File: config.mk
export PLATFORM = asap7
export DESIGN_NAME = mips_multicycle_ctrl_flat
export DESIGN_NICKNAME = d
export VERILOG_FILES = /design/src/rtl/mips_multicycle_ctrl_pkg.sv /design/src/rtl/mips_multicycle_ctrl_if.sv /design/src/rtl/mips_multicycle_ctrl_outdec.sv /design/src/rtl/mips_multicycle_ctrl.sv /design/src/flat_wrapper.sv
export SDC_FILE = /design/constraint.sdc
export NUM_CORES = 1
export LEC_CHECK = 0
export ABC_AREA = 1
export ABC_CLOCK_PERIOD_IN_PS = 1250
export BUFFER_PORTS_ARGS = -buffer_cell BUFx2_ASAP7_75t_R
export CAP_MARGIN = 20
export CORE_ASPECT_RATIO = 1.1
export CORE_MARGIN = 1
export CORE_UTILIZATION = 35
export CORNER = WC
export DETAILED_ROUTE_END_ITERATION = 12
export GPL_ROUTABILITY_DRIVEN = 1
export MAX_ROUTING_LAYER = M5
export SYNTH_ARGS = -nofsm -noshare
export SYNTH_HDL_FRONTEND = slang
export SYNTH_SLANG_ARGS = --single-unit
File: constraint.sdc
# times in ps, capacitances in fF
create_clock -name clk -period 1250 [get_ports clk]
set_input_delay 62.5 -clock clk [delete_from_list [all_inputs] [get_ports clk]]
set_output_delay 62.5 -clock clk [all_outputs]
set_load 3 [all_outputs]
File: src/rtl/mips_multicycle_ctrl_pkg.sv
// Shared definitions for the multicycle MIPS main controller and the ALU decoder.
// Optional feature macro: MIPS_CTRL_IMM_JUMP_EN (adds addi and j support).
package mips_ctrl_pkg;

    // Controller states. Without MIPS_CTRL_IMM_JUMP_EN, ADDIEXEC/ADDIWB/JUMP are never entered
    // and their encodings are treated like any other unreachable encoding.
    typedef enum logic [3:0] {
        FETCH    = 4'd0,
        DECODE   = 4'd1,
        MEMADR   = 4'd2,
        MEMRD    = 4'd3,
        MEMWB    = 4'd4,
        MEMWR    = 4'd5,
        EXECUTE  = 4'd6,
        ALUWB    = 4'd7,
        BRANCH   = 4'd8,
        ADDIEXEC = 4'd9,
        ADDIWB   = 4'd10,
        JUMP     = 4'd11
    } state_e;

    // Opcodes (instr[31:26])
    localparam logic [5:0] OP_RTYPE = 6'b000000;
    localparam logic [5:0] OP_LW    = 6'b100011;
    localparam logic [5:0] OP_SW    = 6'b101011;
    localparam logic [5:0] OP_BEQ   = 6'b000100;
    localparam logic [5:0] OP_ADDI  = 6'b001000;
    localparam logic [5:0] OP_J     = 6'b000010;

    // aluop encoding seen by the ALU decoder
    localparam logic [1:0] ALUOP_ADD   = 2'b00;
    localparam logic [1:0] ALUOP_SUB   = 2'b01;
    localparam logic [1:0] ALUOP_FUNCT = 2'b10;

    // ALU B-operand select
    localparam logic [1:0] SRCB_RT     = 2'b00;
    localparam logic [1:0] SRCB_FOUR   = 2'b01;
    localparam logic [1:0] SRCB_IMM    = 2'b10;
    localparam logic [1:0] SRCB_IMM_SH = 2'b11;

    // PC source select
    localparam logic [1:0] PCSRC_ALU    = 2'b00;
    localparam logic [1:0] PCSRC_ALUOUT = 2'b01;
    localparam logic [1:0] PCSRC_JUMP   = 2'b10;

    // Complete control word produced each cycle by the output decoder
    typedef struct packed {
        logic       memwrite;
        logic       irwrite;
        logic       regwrite;
        logic       iord;
        logic       memtoreg;
        logic       regdst;
        logic       alusrca;
        logic [1:0] alusrcb;
        logic [1:0] pcsrc;
        logic       pcen;
        logic [1:0] aluop;
        logic       illegal_op;
    } ctrl_word_t;

    // True when the controller has a sequence for this opcode in the current build
    function automatic logic op_supported(input logic [5:0] op);
        logic ok;
        case (op)
            OP_RTYPE, OP_LW, OP_SW, OP_BEQ: ok = 1'b1;
`ifdef MIPS_CTRL_IMM_JUMP_EN
            OP_ADDI, OP_J:                  ok = 1'b1;
`endif
            default:                        ok = 1'b0;
        endcase
        return ok;
    endfunction

endpackage

File: src/rtl/mips_multicycle_ctrl_if.sv
// Controller <-> datapath bundle: opcode/flag/memory-ready inputs and all control strobes.
// master = controller side, slave = datapath/memory side.
// Handshake: the controller keeps a memory access state (and its strobes) asserted every cycle
// until mem_rdy is sampled high on a rising edge; that edge completes the access.
interface mips_multicycle_ctrl_if
    import mips_ctrl_pkg::*;
#(
    parameter int CNT_W = 32
);
    logic [5:0]       op;
    logic             zero;
    logic             mem_rdy;
    logic             memwrite;
    logic             irwrite;
    logic             regwrite;
    logic             iord;
    logic             memtoreg;
    logic             regdst;
    logic             alusrca;
    logic [1:0]       alusrcb;
    logic [1:0]       pcsrc;
    logic             pcen;
    logic [1:0]       aluop;
    logic             illegal_op;
    logic             err_sticky;
    logic [CNT_W-1:0] instr_cnt;
    state_e           dbg_state;

    modport master (
        input  op, zero, mem_rdy,
        output memwrite, irwrite, regwrite, iord, memtoreg, regdst, alusrca,
               alusrcb, pcsrc, pcen, aluop, illegal_op, err_sticky, instr_cnt, dbg_state
    );

    modport slave (
        output op, zero, mem_rdy,
        input  memwrite, irwrite, regwrite, iord, memtoreg, regdst, alusrca,
               alusrcb, pcsrc, pcen, aluop, illegal_op, err_sticky, instr_cnt, dbg_state
    );
endinterface

File: src/rtl/mips_multicycle_ctrl_outdec.sv
// Combinational state -> control word decode for the multicycle MIPS controller.
// Optional feature macro: MIPS_CTRL_IMM_JUMP_EN (decodes ADDIEXEC/ADDIWB/JUMP).
module mips_ctrl_outdec
    import mips_ctrl_pkg::*;
(
    input  state_e     i_state,
    input  logic [5:0] i_op,
    input  logic       i_mem_rdy,
    input  logic       i_zero,
    output ctrl_word_t o_cw
);
    logic w_pcwrite;
    logic w_branch;

    // Moore decode of the current state; FETCH strobes are gated by mem_rdy, branch by zero
    always_comb begin
        o_cw      = '0;
        w_pcwrite = 1'b0;
        w_branch  = 1'b0;
        case (i_state)
            FETCH: begin
                o_cw.iord    = 1'b0;
                o_cw.alusrca = 1'b0;
                o_cw.alusrcb = SRCB_FOUR;
                o_cw.aluop   = ALUOP_ADD;
                o_cw.pcsrc   = PCSRC_ALU;
                o_cw.irwrite = i_mem_rdy;
                w_pcwrite    = i_mem_rdy;
            end
            DECODE: begin
                o_cw.alusrcb    = SRCB_IMM_SH;
                o_cw.aluop      = ALUOP_ADD;
                o_cw.illegal_op = ~op_supported(i_op);
            end
            MEMADR: begin
                o_cw.alusrca = 1'b1;
                o_cw.alusrcb = SRCB_IMM;
                o_cw.aluop   = ALUOP_ADD;
            end
            MEMRD: begin
                o_cw.iord = 1'b1;
            end
            MEMWB: begin
                o_cw.regwrite = 1'b1;
                o_cw.memtoreg = 1'b1;
                o_cw.regdst   = 1'b0;
            end
            MEMWR: begin
                o_cw.iord     = 1'b1;
                o_cw.memwrite = 1'b1;
            end
            EXECUTE: begin
                o_cw.alusrca = 1'b1;
                o_cw.alusrcb = SRCB_RT;
                o_cw.aluop   = ALUOP_FUNCT;
            end
            ALUWB: begin
                o_cw.regwrite = 1'b1;
                o_cw.regdst   = 1'b1;
                o_cw.memtoreg = 1'b0;
            end
            BRANCH: begin
                o_cw.alusrca = 1'b1;
                o_cw.alusrcb = SRCB_RT;
                o_cw.aluop   = ALUOP_SUB;
                o_cw.pcsrc   = PCSRC_ALUOUT;
                w_branch     = 1'b1;
            end
`ifdef MIPS_CTRL_IMM_JUMP_EN
            ADDIEXEC: begin
                o_cw.alusrca = 1'b1;
                o_cw.alusrcb = SRCB_IMM;
                o_cw.aluop   = ALUOP_ADD;
            end
            ADDIWB: begin
                o_cw.regwrite = 1'b1;
                o_cw.regdst   = 1'b0;
            end
            JUMP: begin
                o_cw.pcsrc = PCSRC_JUMP;
                w_pcwrite  = 1'b1;
            end
`endif
            default: begin
                // unreachable encodings: every strobe stays low
            end
        endcase
        o_cw.pcen = w_pcwrite | (w_branch & i_zero);
    end
endmodule

File: src/rtl/mips_multicycle_ctrl.sv
// Main control FSM of the multicycle MIPS core: state register, next-state logic,
// retired-instruction counter and sticky illegal-opcode flag.
// Optional feature macro: MIPS_CTRL_IMM_JUMP_EN (adds addi and j instruction sequences).
module mips_multicycle_ctrl
    import mips_ctrl_pkg::*;
#(
    parameter int CNT_W = 32
)
(
    input logic                    clk,
    input logic                    rst_n,
    mips_multicycle_ctrl_if.master bus
);
    state_e           r_state;
    state_e           w_next;
    logic             w_retire;
    logic [CNT_W-1:0] r_instr_cnt;
    logic             r_err_sticky;
    ctrl_word_t       w_cw;

    mips_ctrl_outdec u_outdec (
        .i_state   (r_state),
        .i_op      (bus.op),
        .i_mem_rdy (bus.mem_rdy),
        .i_zero    (bus.zero),
        .o_cw      (w_cw)
    );

    // Next-state selection; the opcode is held stable by the instruction register after FETCH
    always_comb begin
        w_next = FETCH;
        case (r_state)
            FETCH:   w_next = bus.mem_rdy ? DECODE : FETCH;
            DECODE: begin
                case (bus.op)
                    OP_LW, OP_SW: w_next = MEMADR;
                    OP_RTYPE:     w_next = EXECUTE;
                    OP_BEQ:       w_next = BRANCH;
`ifdef MIPS_CTRL_IMM_JUMP_EN
                    OP_ADDI:      w_next = ADDIEXEC;
                    OP_J:         w_next = JUMP;
`endif
                    default:      w_next = FETCH;
                endcase
            end
            MEMADR:  w_next = (bus.op == OP_SW) ? MEMWR : MEMRD;
            MEMRD:   w_next = bus.mem_rdy ? MEMWB : MEMRD;
            MEMWB:   w_next = FETCH;
            MEMWR:   w_next = bus.mem_rdy ? FETCH : MEMWR;
            EXECUTE: w_next = ALUWB;
            ALUWB:   w_next = FETCH;
            BRANCH:  w_next = FETCH;
`ifdef MIPS_CTRL_IMM_JUMP_EN
            ADDIEXEC: w_next = ADDIWB;
            ADDIWB:   w_next = FETCH;
            JUMP:     w_next = FETCH;
`endif
            default: w_next = FETCH;
        endcase
    end

    // An instruction retires on its final transition back to FETCH (illegal returns excluded)
    always_comb begin
        w_retire = 1'b0;
        case (r_state)
            MEMWB, ALUWB, BRANCH: w_retire = 1'b1;
            MEMWR:                w_retire = bus.mem_rdy;
`ifdef MIPS_CTRL_IMM_JUMP_EN
            ADDIWB, JUMP:         w_retire = 1'b1;
`endif
            default:              w_retire = 1'b0;
        endcase
    end

    // State register, wrapping retire counter and sticky error flag
    always_ff @(posedge clk or negedge rst_n) begin
        if (!rst_n) begin
            r_state      <= FETCH;
            r_instr_cnt  <= '0;
            r_err_sticky <= 1'b0;
        end else begin
            r_state <= w_next;
            if (w_retire) begin
                r_instr_cnt <= r_instr_cnt + 1'b1;
            end
            if (w_cw.illegal_op) begin
                r_err_sticky <= 1'b1;
            end
        end
    end

    assign bus.memwrite   = w_cw.memwrite;
    assign bus.irwrite    = w_cw.irwrite;
    assign bus.regwrite   = w_cw.regwrite;
    assign bus.iord       = w_cw.iord;
    assign bus.memtoreg   = w_cw.memtoreg;
    assign bus.regdst     = w_cw.regdst;
    assign bus.alusrca    = w_cw.alusrca;
    assign bus.alusrcb    = w_cw.alusrcb;
    assign bus.pcsrc      = w_cw.pcsrc;
    assign bus.pcen       = w_cw.pcen;
    assign bus.aluop      = w_cw.aluop;
    assign bus.illegal_op = w_cw.illegal_op;
    assign bus.err_sticky = r_err_sticky;
    assign bus.instr_cnt  = r_instr_cnt;
    assign bus.dbg_state  = r_state;
endmodule
File: src/flat_wrapper.sv
// flat-port wrapper written by rule: the top's interface ports become plain ports
module mips_multicycle_ctrl_flat import mips_ctrl_pkg::*;
#(
    parameter int CNT_W = 32
)
  (clk, rst_n, bus_op, bus_zero, bus_mem_rdy, bus_memwrite, bus_irwrite, bus_regwrite, bus_iord, bus_memtoreg, bus_regdst, bus_alusrca, bus_alusrcb, bus_pcsrc, bus_pcen, bus_aluop, bus_illegal_op, bus_err_sticky, bus_instr_cnt, bus_dbg_state);
  mips_multicycle_ctrl_if #(.CNT_W(CNT_W)) bus_i ();
  input logic clk;
  input logic rst_n;
  input wire logic [$bits(bus_i.op)-1:0] bus_op;
  input wire logic [$bits(bus_i.zero)-1:0] bus_zero;
  input wire logic [$bits(bus_i.mem_rdy)-1:0] bus_mem_rdy;
  output wire logic [$bits(bus_i.memwrite)-1:0] bus_memwrite;
  output wire logic [$bits(bus_i.irwrite)-1:0] bus_irwrite;
  output wire logic [$bits(bus_i.regwrite)-1:0] bus_regwrite;
  output wire logic [$bits(bus_i.iord)-1:0] bus_iord;
  output wire logic [$bits(bus_i.memtoreg)-1:0] bus_memtoreg;
  output wire logic [$bits(bus_i.regdst)-1:0] bus_regdst;
  output wire logic [$bits(bus_i.alusrca)-1:0] bus_alusrca;
  output wire logic [$bits(bus_i.alusrcb)-1:0] bus_alusrcb;
  output wire logic [$bits(bus_i.pcsrc)-1:0] bus_pcsrc;
  output wire logic [$bits(bus_i.pcen)-1:0] bus_pcen;
  output wire logic [$bits(bus_i.aluop)-1:0] bus_aluop;
  output wire logic [$bits(bus_i.illegal_op)-1:0] bus_illegal_op;
  output wire logic [$bits(bus_i.err_sticky)-1:0] bus_err_sticky;
  output wire logic [$bits(bus_i.instr_cnt)-1:0] bus_instr_cnt;
  output wire logic [$bits(bus_i.dbg_state)-1:0] bus_dbg_state;
  assign bus_i.op = bus_op;
  assign bus_i.zero = bus_zero;
  assign bus_i.mem_rdy = bus_mem_rdy;
  assign bus_memwrite = bus_i.memwrite;
  assign bus_irwrite = bus_i.irwrite;
  assign bus_regwrite = bus_i.regwrite;
  assign bus_iord = bus_i.iord;
  assign bus_memtoreg = bus_i.memtoreg;
  assign bus_regdst = bus_i.regdst;
  assign bus_alusrca = bus_i.alusrca;
  assign bus_alusrcb = bus_i.alusrcb;
  assign bus_pcsrc = bus_i.pcsrc;
  assign bus_pcen = bus_i.pcen;
  assign bus_aluop = bus_i.aluop;
  assign bus_illegal_op = bus_i.illegal_op;
  assign bus_err_sticky = bus_i.err_sticky;
  assign bus_instr_cnt = bus_i.instr_cnt;
  assign bus_dbg_state = bus_i.dbg_state;
  mips_multicycle_ctrl #(.CNT_W(CNT_W)) u_core (.clk(clk), .rst_n(rst_n), .bus(bus_i));
endmodule
# --- Word level (Yosys, flattened, before mapping) ---
# Index checks and enable logic that the tools add are counted.
totals:
  regBits: 37
  latch_bits: 0
  mem_bits_rw: 0
  mem_bits_ro: 0
  out_inout_bits: 52
  wordCells: 46
  memories: 0
op_classes:
  n_addsub: 1
  mul: 0
  div: 0
  magnitude_cmp: 0
  eq_ne: 11
  n_shift: 0
  n_mux: 20
  bitwise_logic: 3
  reduce_logical: 8
ops:
  columns: ["op", "count"]
  rows:
  - ["$add 32x1->32 const B", 1]
  - ["$pmux 4 s6", 1]
  - ["$eq 4x3->1 const B", 4]
  - ["$eq 6x6->1 const B", 2]
  - ["$pmux 4 s3", 1]
  - ["$mux 1", 11]
  - ["$mux 3", 3]
  - ["$eq 4x2->1 const B", 2]
  - ["$pmux 2 s2", 2]
  - ["$eq 6x3->1 const B", 1]
  - ["$logic_not 6->1", 1]
  - ["$pmux 2 s3", 1]
  - ["$reduce_or 2->1", 3]
  - ["$reduce_or 3->1", 2]
  - ["$eq 4x1->1 const B", 1]
  - ["$eq 4x4->1 const B", 1]
  - ["$logic_not 4->1", 1]
  - ["$reduce_or 4->1", 1]
  - ["$pmux 1 s2", 1]
  - ["$and 1x1->1", 1]
  - ["$not 1->1", 1]
  - ["$or 1x1->1", 1]

# --- Depth between registers and ports, before layout ---
logic_depth:
  ltp_word: 6
  depth_mapped: 9

# --- Modules after synthesis ---
# From an unflattened synthesis, not the netlist that was laid out.
hier_totals:
  hier_cells: 344
  hier_area_um2: 42.792
modules_own_cells:
  columns: ["module", "instances", "cells_per_inst", "area_per_inst_um2", "seq_area_each_um2"]
  rows:
  - ["mips_multicycle_ctrl", 1, 301, 39.002, 14.026]
  - ["mips_ctrl_outdec", 1, 43, 3.791, 0.000]

# --- Worst setup path after synthesis ---
# No wires, ideal clock.
synth_path:
  path_kind: "flip-flop to flip-flop"
  startpoint: "register u_core.r_state[2] (netlist: u_core.bus.dbg_state[2])"
  endpoint: "register u_core.r_instr_cnt[10] (netlist: u_core.bus.instr_cnt[10])"
  setup_time_ps: 34.6
  arrival_ps: 430.8
  setup_slack_ps: 784.6
  stages_incl_launch_ff: 9
  period_less_slack_ps: 465.4
  path_cell_list: "DFFASRHQNx1 -> INVx3 -> NAND2x2 -> AOI21x1 -> NOR2x1 -> NAND2x2 -> BUFx6f -> NAND2x1 -> XOR2x2"
synth_between:
  elab_chain_len: 3
  word_cells_on_any_way: 6
  classes_between: "eq/ne (4); mux (1); reduce/logical (1)"
synth_rtl:
  columns: ["item", "line_no", "text"]
  rows:
  - ["start, declared", "mips_multicycle_ctrl.sv:14", "state_e r_state;"]
  - ["start signal, assigned", "mips_multicycle_ctrl.sv:82", "r_state <= w_next;"]
  - ["$eq 4x3->1 / $eq 4x4->1 (equally long branches)", "mips_multicycle_ctrl.sv:65", "case (r_state)"]
  - ["$reduce_or 3->1", "mips_multicycle_ctrl.sv:65", null]
  - ["$pmux 1 s2 *", "mips_multicycle_ctrl.sv:65", null]
  - ["end signal, assigned", "mips_multicycle_ctrl.sv:84", "r_instr_cnt <= r_instr_cnt + 1'b1;"]
  - ["end, declared", "mips_multicycle_ctrl.sv:17", "logic [CNT_W-1:0] r_instr_cnt;"]
# Mark *: on every way between the ends. The rest lies on a longest branch, timed or not.
# A chain may end at the register's enable or synchronous reset.

# --- Worst setup path after layout ---
layout_path:
  startpoint: "register u_core.r_state[2] (netlist: u_core.bus.dbg_state[2])"
  endpoint: "register u_core.r_instr_cnt[6] (netlist: u_core.bus.instr_cnt[6])"
# Same word-level chain as after synthesis.

==> results.toml <==
[global_route]
grt_pass1_vias = 3188
grt_pass1_wl_um = 1480
grt.total_usage = 0.0839
grt_overflow = 0
grt_max_degree = 38

[critical_path]
end_kind = "register"
crit_type = "reg -> reg"
cp.required_ps = 1304
critPathMaxFanout = 20
worstSetupStartpointType = "register"
cp_data_arrival_time_ps = 668

[pwr]
totalPowerFinal_uw = 162
switching_share = 0.522
ir_drop_uv = 1900
p_switching_uw = 84.9
powerDensity_nw_per_um2 = 3020
pwr-share-comb = 0.645
clockPowerShare = 0.106
p_leak_uw = 0.539
p_int_uw = 77.1
seqPwrFrac = 0.248

[synthesis]
synthCells = 383
synth_area_um2 = 45.4
synthArstFlopShare = 1.00
ys_ff_latch = 37
synth-seq-area-share = 0.309
avgSynthCellArea_um2 = 0.118
synth-main-ff-cell = "DFFASRHQNx1"
yosysUniqueCellTypes = 28
ys_warn_count = 1

[timing]
final.period_utilization = 0.492
report.final.slew_viol_count = 0
fin_tns_setup_ps = 0
rsz0062_at_grt = "no"
setup_viol = 0
skew_ps = 5.59
finalHoldViolations = 0
fmax_ghz = 1.63
slew_headroom = 0.178
layout_min_cycle_time_ps = 615
tightestPinTransition_ps = 263
setup_slack_ps = 635

[clock_network]
cts.sinks = 37
clkTransAtPathRegs_ps = 34
cts-root-buf = "BUFx4"
post-cts-setup-buffer-count = 0
tritoncts = "done"
numCtsBuffers = 5
clk_latency_ps = 81
clockBufferDepth = 2
cts_max_level = 2

[finish]
layout_common_cells = "NAND2x1 (102), NOR2x1 (80), BUFx2 (62)"
diodes = 0
nNetsFinal = 490
fin_util = 0.429
nFillCells = 743
layout_commonest_cell = "NAND2x1"
drive_gt1_frac = 0.232
area_growth_pct = 18.6

[die]
die_h_um = 13.9
ioPinCount = 62
core_area_um2 = 125
dieWidth_um = 12.9
rows = 43
dieArea_um2 = 179
start_util = 0.362

[drt]
avgViaCountPerCell = 5.56
route.detailed.drc = 0
routed_wirelength_um = 912
antenna_left = 0
vias = 3142
wl_per_cell_um = 1.61
drt_first_pass_iters = 3
drt-initial-drc-count = 39

[place]
place.gp.congestion = 0.593
dp_hpwl_um = 745
dp_slack_ps = 644
io_buffers = 60

[job]
maxCapViolCount = 0

[outcome]
status = "finished clean"

[hold_path]
hp-class = "in -> reg"
==> synthesized netlist by cell type (2+ instances only) <==
master / instances / area (um^2)
AND2x2: 22 / 1.92
AND3x1: 4 / 0.350
AO21x1: 4 / 0.350
AOI21x1: 7 / 0.816
BUFx2: 4 / 0.292
BUFx6f: 4 / 0.583
DFFASRHQNx1: 37 / 14.0
INVx1: 53 / 2.32
INVx2: 2 / 0.117
NAND2x1: 102 / 8.92
NAND2x2: 2 / 0.292
NAND3x1: 16 / 2.57
NOR2x1: 80 / 7.00
NOR3x1: 4 / 0.642
OAI21x1: 17 / 1.98
OR2x2: 2 / 0.175
OR3x1: 2 / 0.175
XOR2x2: 11 / 1.76
==> routing by layer <==
metal | track usage | vias to the layer above | wire length, um
M2 | 0.137 | 1711 | 367
M6 | - | 0 | 0
M1 | - | 1295 | -
M3 | 0.137 | 104 | 473
M4 | 0.0179 | 32 | 43
M5 | 0.0196 | 0 | 26
M7 | - | - | 0
==> critical path, cell delays in order, from the launching register on <==
cell and delay [ps]:
DFFASRHQNx1 130, INVx3 35, NAND2x2 30, AOI21x1 33
NOR2x1 29, NAND2x2 100, BUFx2 123, NAND2x1 40
XOR2x2 58
==> metrics by stage <==
| step | cell area, um^2 | cells | hold WS [ps] |
|---|---|---|---|
| 2_1_floorplan | 46.9 | 419 | 34.3 |
| 3_3_place_gp | 53.0 | 558 | 82.1 |
| 3_5_place_dp | 53.0 | 558 | 82.7 |
| 4_1_cts | 53.8 | 565 | 25.9 |
| 5_1_grt | 53.8 | 565 | 23.8 |
| 6_report | 53.8 | 565 | 29.0 |
==> sequential cells by signal, summed over array words and instances, names as in the netlist <==
register / flops
u_core.bus.err_sticky: 1
u_core.bus.dbg_state: 4
u_core.bus.instr_cnt: 32
==> final timing paths <==
check | from | to | depth (start not counted) | slack (ps)
min reg2reg | u_core.bus.err_sticky | u_core.bus.err_sticky | 1 | 83
min in group asynchronous | rst_n | u_core.bus.instr_cnt[17] | 1 | 35
max in group asynchronous | rst_n | u_core.bus.instr_cnt[7] | 1 | 1164
min | bus_op[2] | u_core.bus.dbg_state[3] | 3 | 29
max reg2reg | u_core.bus.dbg_state[2] | u_core.bus.instr_cnt[6] | 8 | 635
max | u_core.bus.dbg_state[2] | u_core.bus.instr_cnt[6] | 8 | 635
==> logic make-up after synthesis <==
kind of cell,after synthesis,synth area share
other,2,0.00193
AO/OA/AOI/OAI,30,0.0755
buffers and inverters,65,0.0768
flip-flops,37,0.309
AND/OR/NAND/NOR,237,0.494
XOR/XNOR,12,0.0427
==> area by class of cell <==
cell class	instances	area [um^2]	share of cell area
clock buffer	6	0.714	0.0133
inverter	57	2.61	0.0485
tap	86	2.51	0.0466
tie	38	1.66	0.0309
multi-input combinational	279	27.8	0.516
timing repair buffer	62	4.52	0.0840
sequential	37	14.0	0.261
==> power by group through the flow <==
stage,registers (uW),logic (uW),clock network [uW]
after CTS,40.6,106,17.8
final,40.4,105,17.2
after detailed placement,41.3,105,0
after floorplan,39.7,87.7,0
after global placement,41.2,105,0
after global routing,41.2,111,18.7
==> what timing repair did <==
action | CTS | global route
gates resized for setup | 0 | 0
hold buffers | 1 | 0
hold endpoints to repair | 1 | 0
Note: power is estimated with default switching activity, not from simulation.
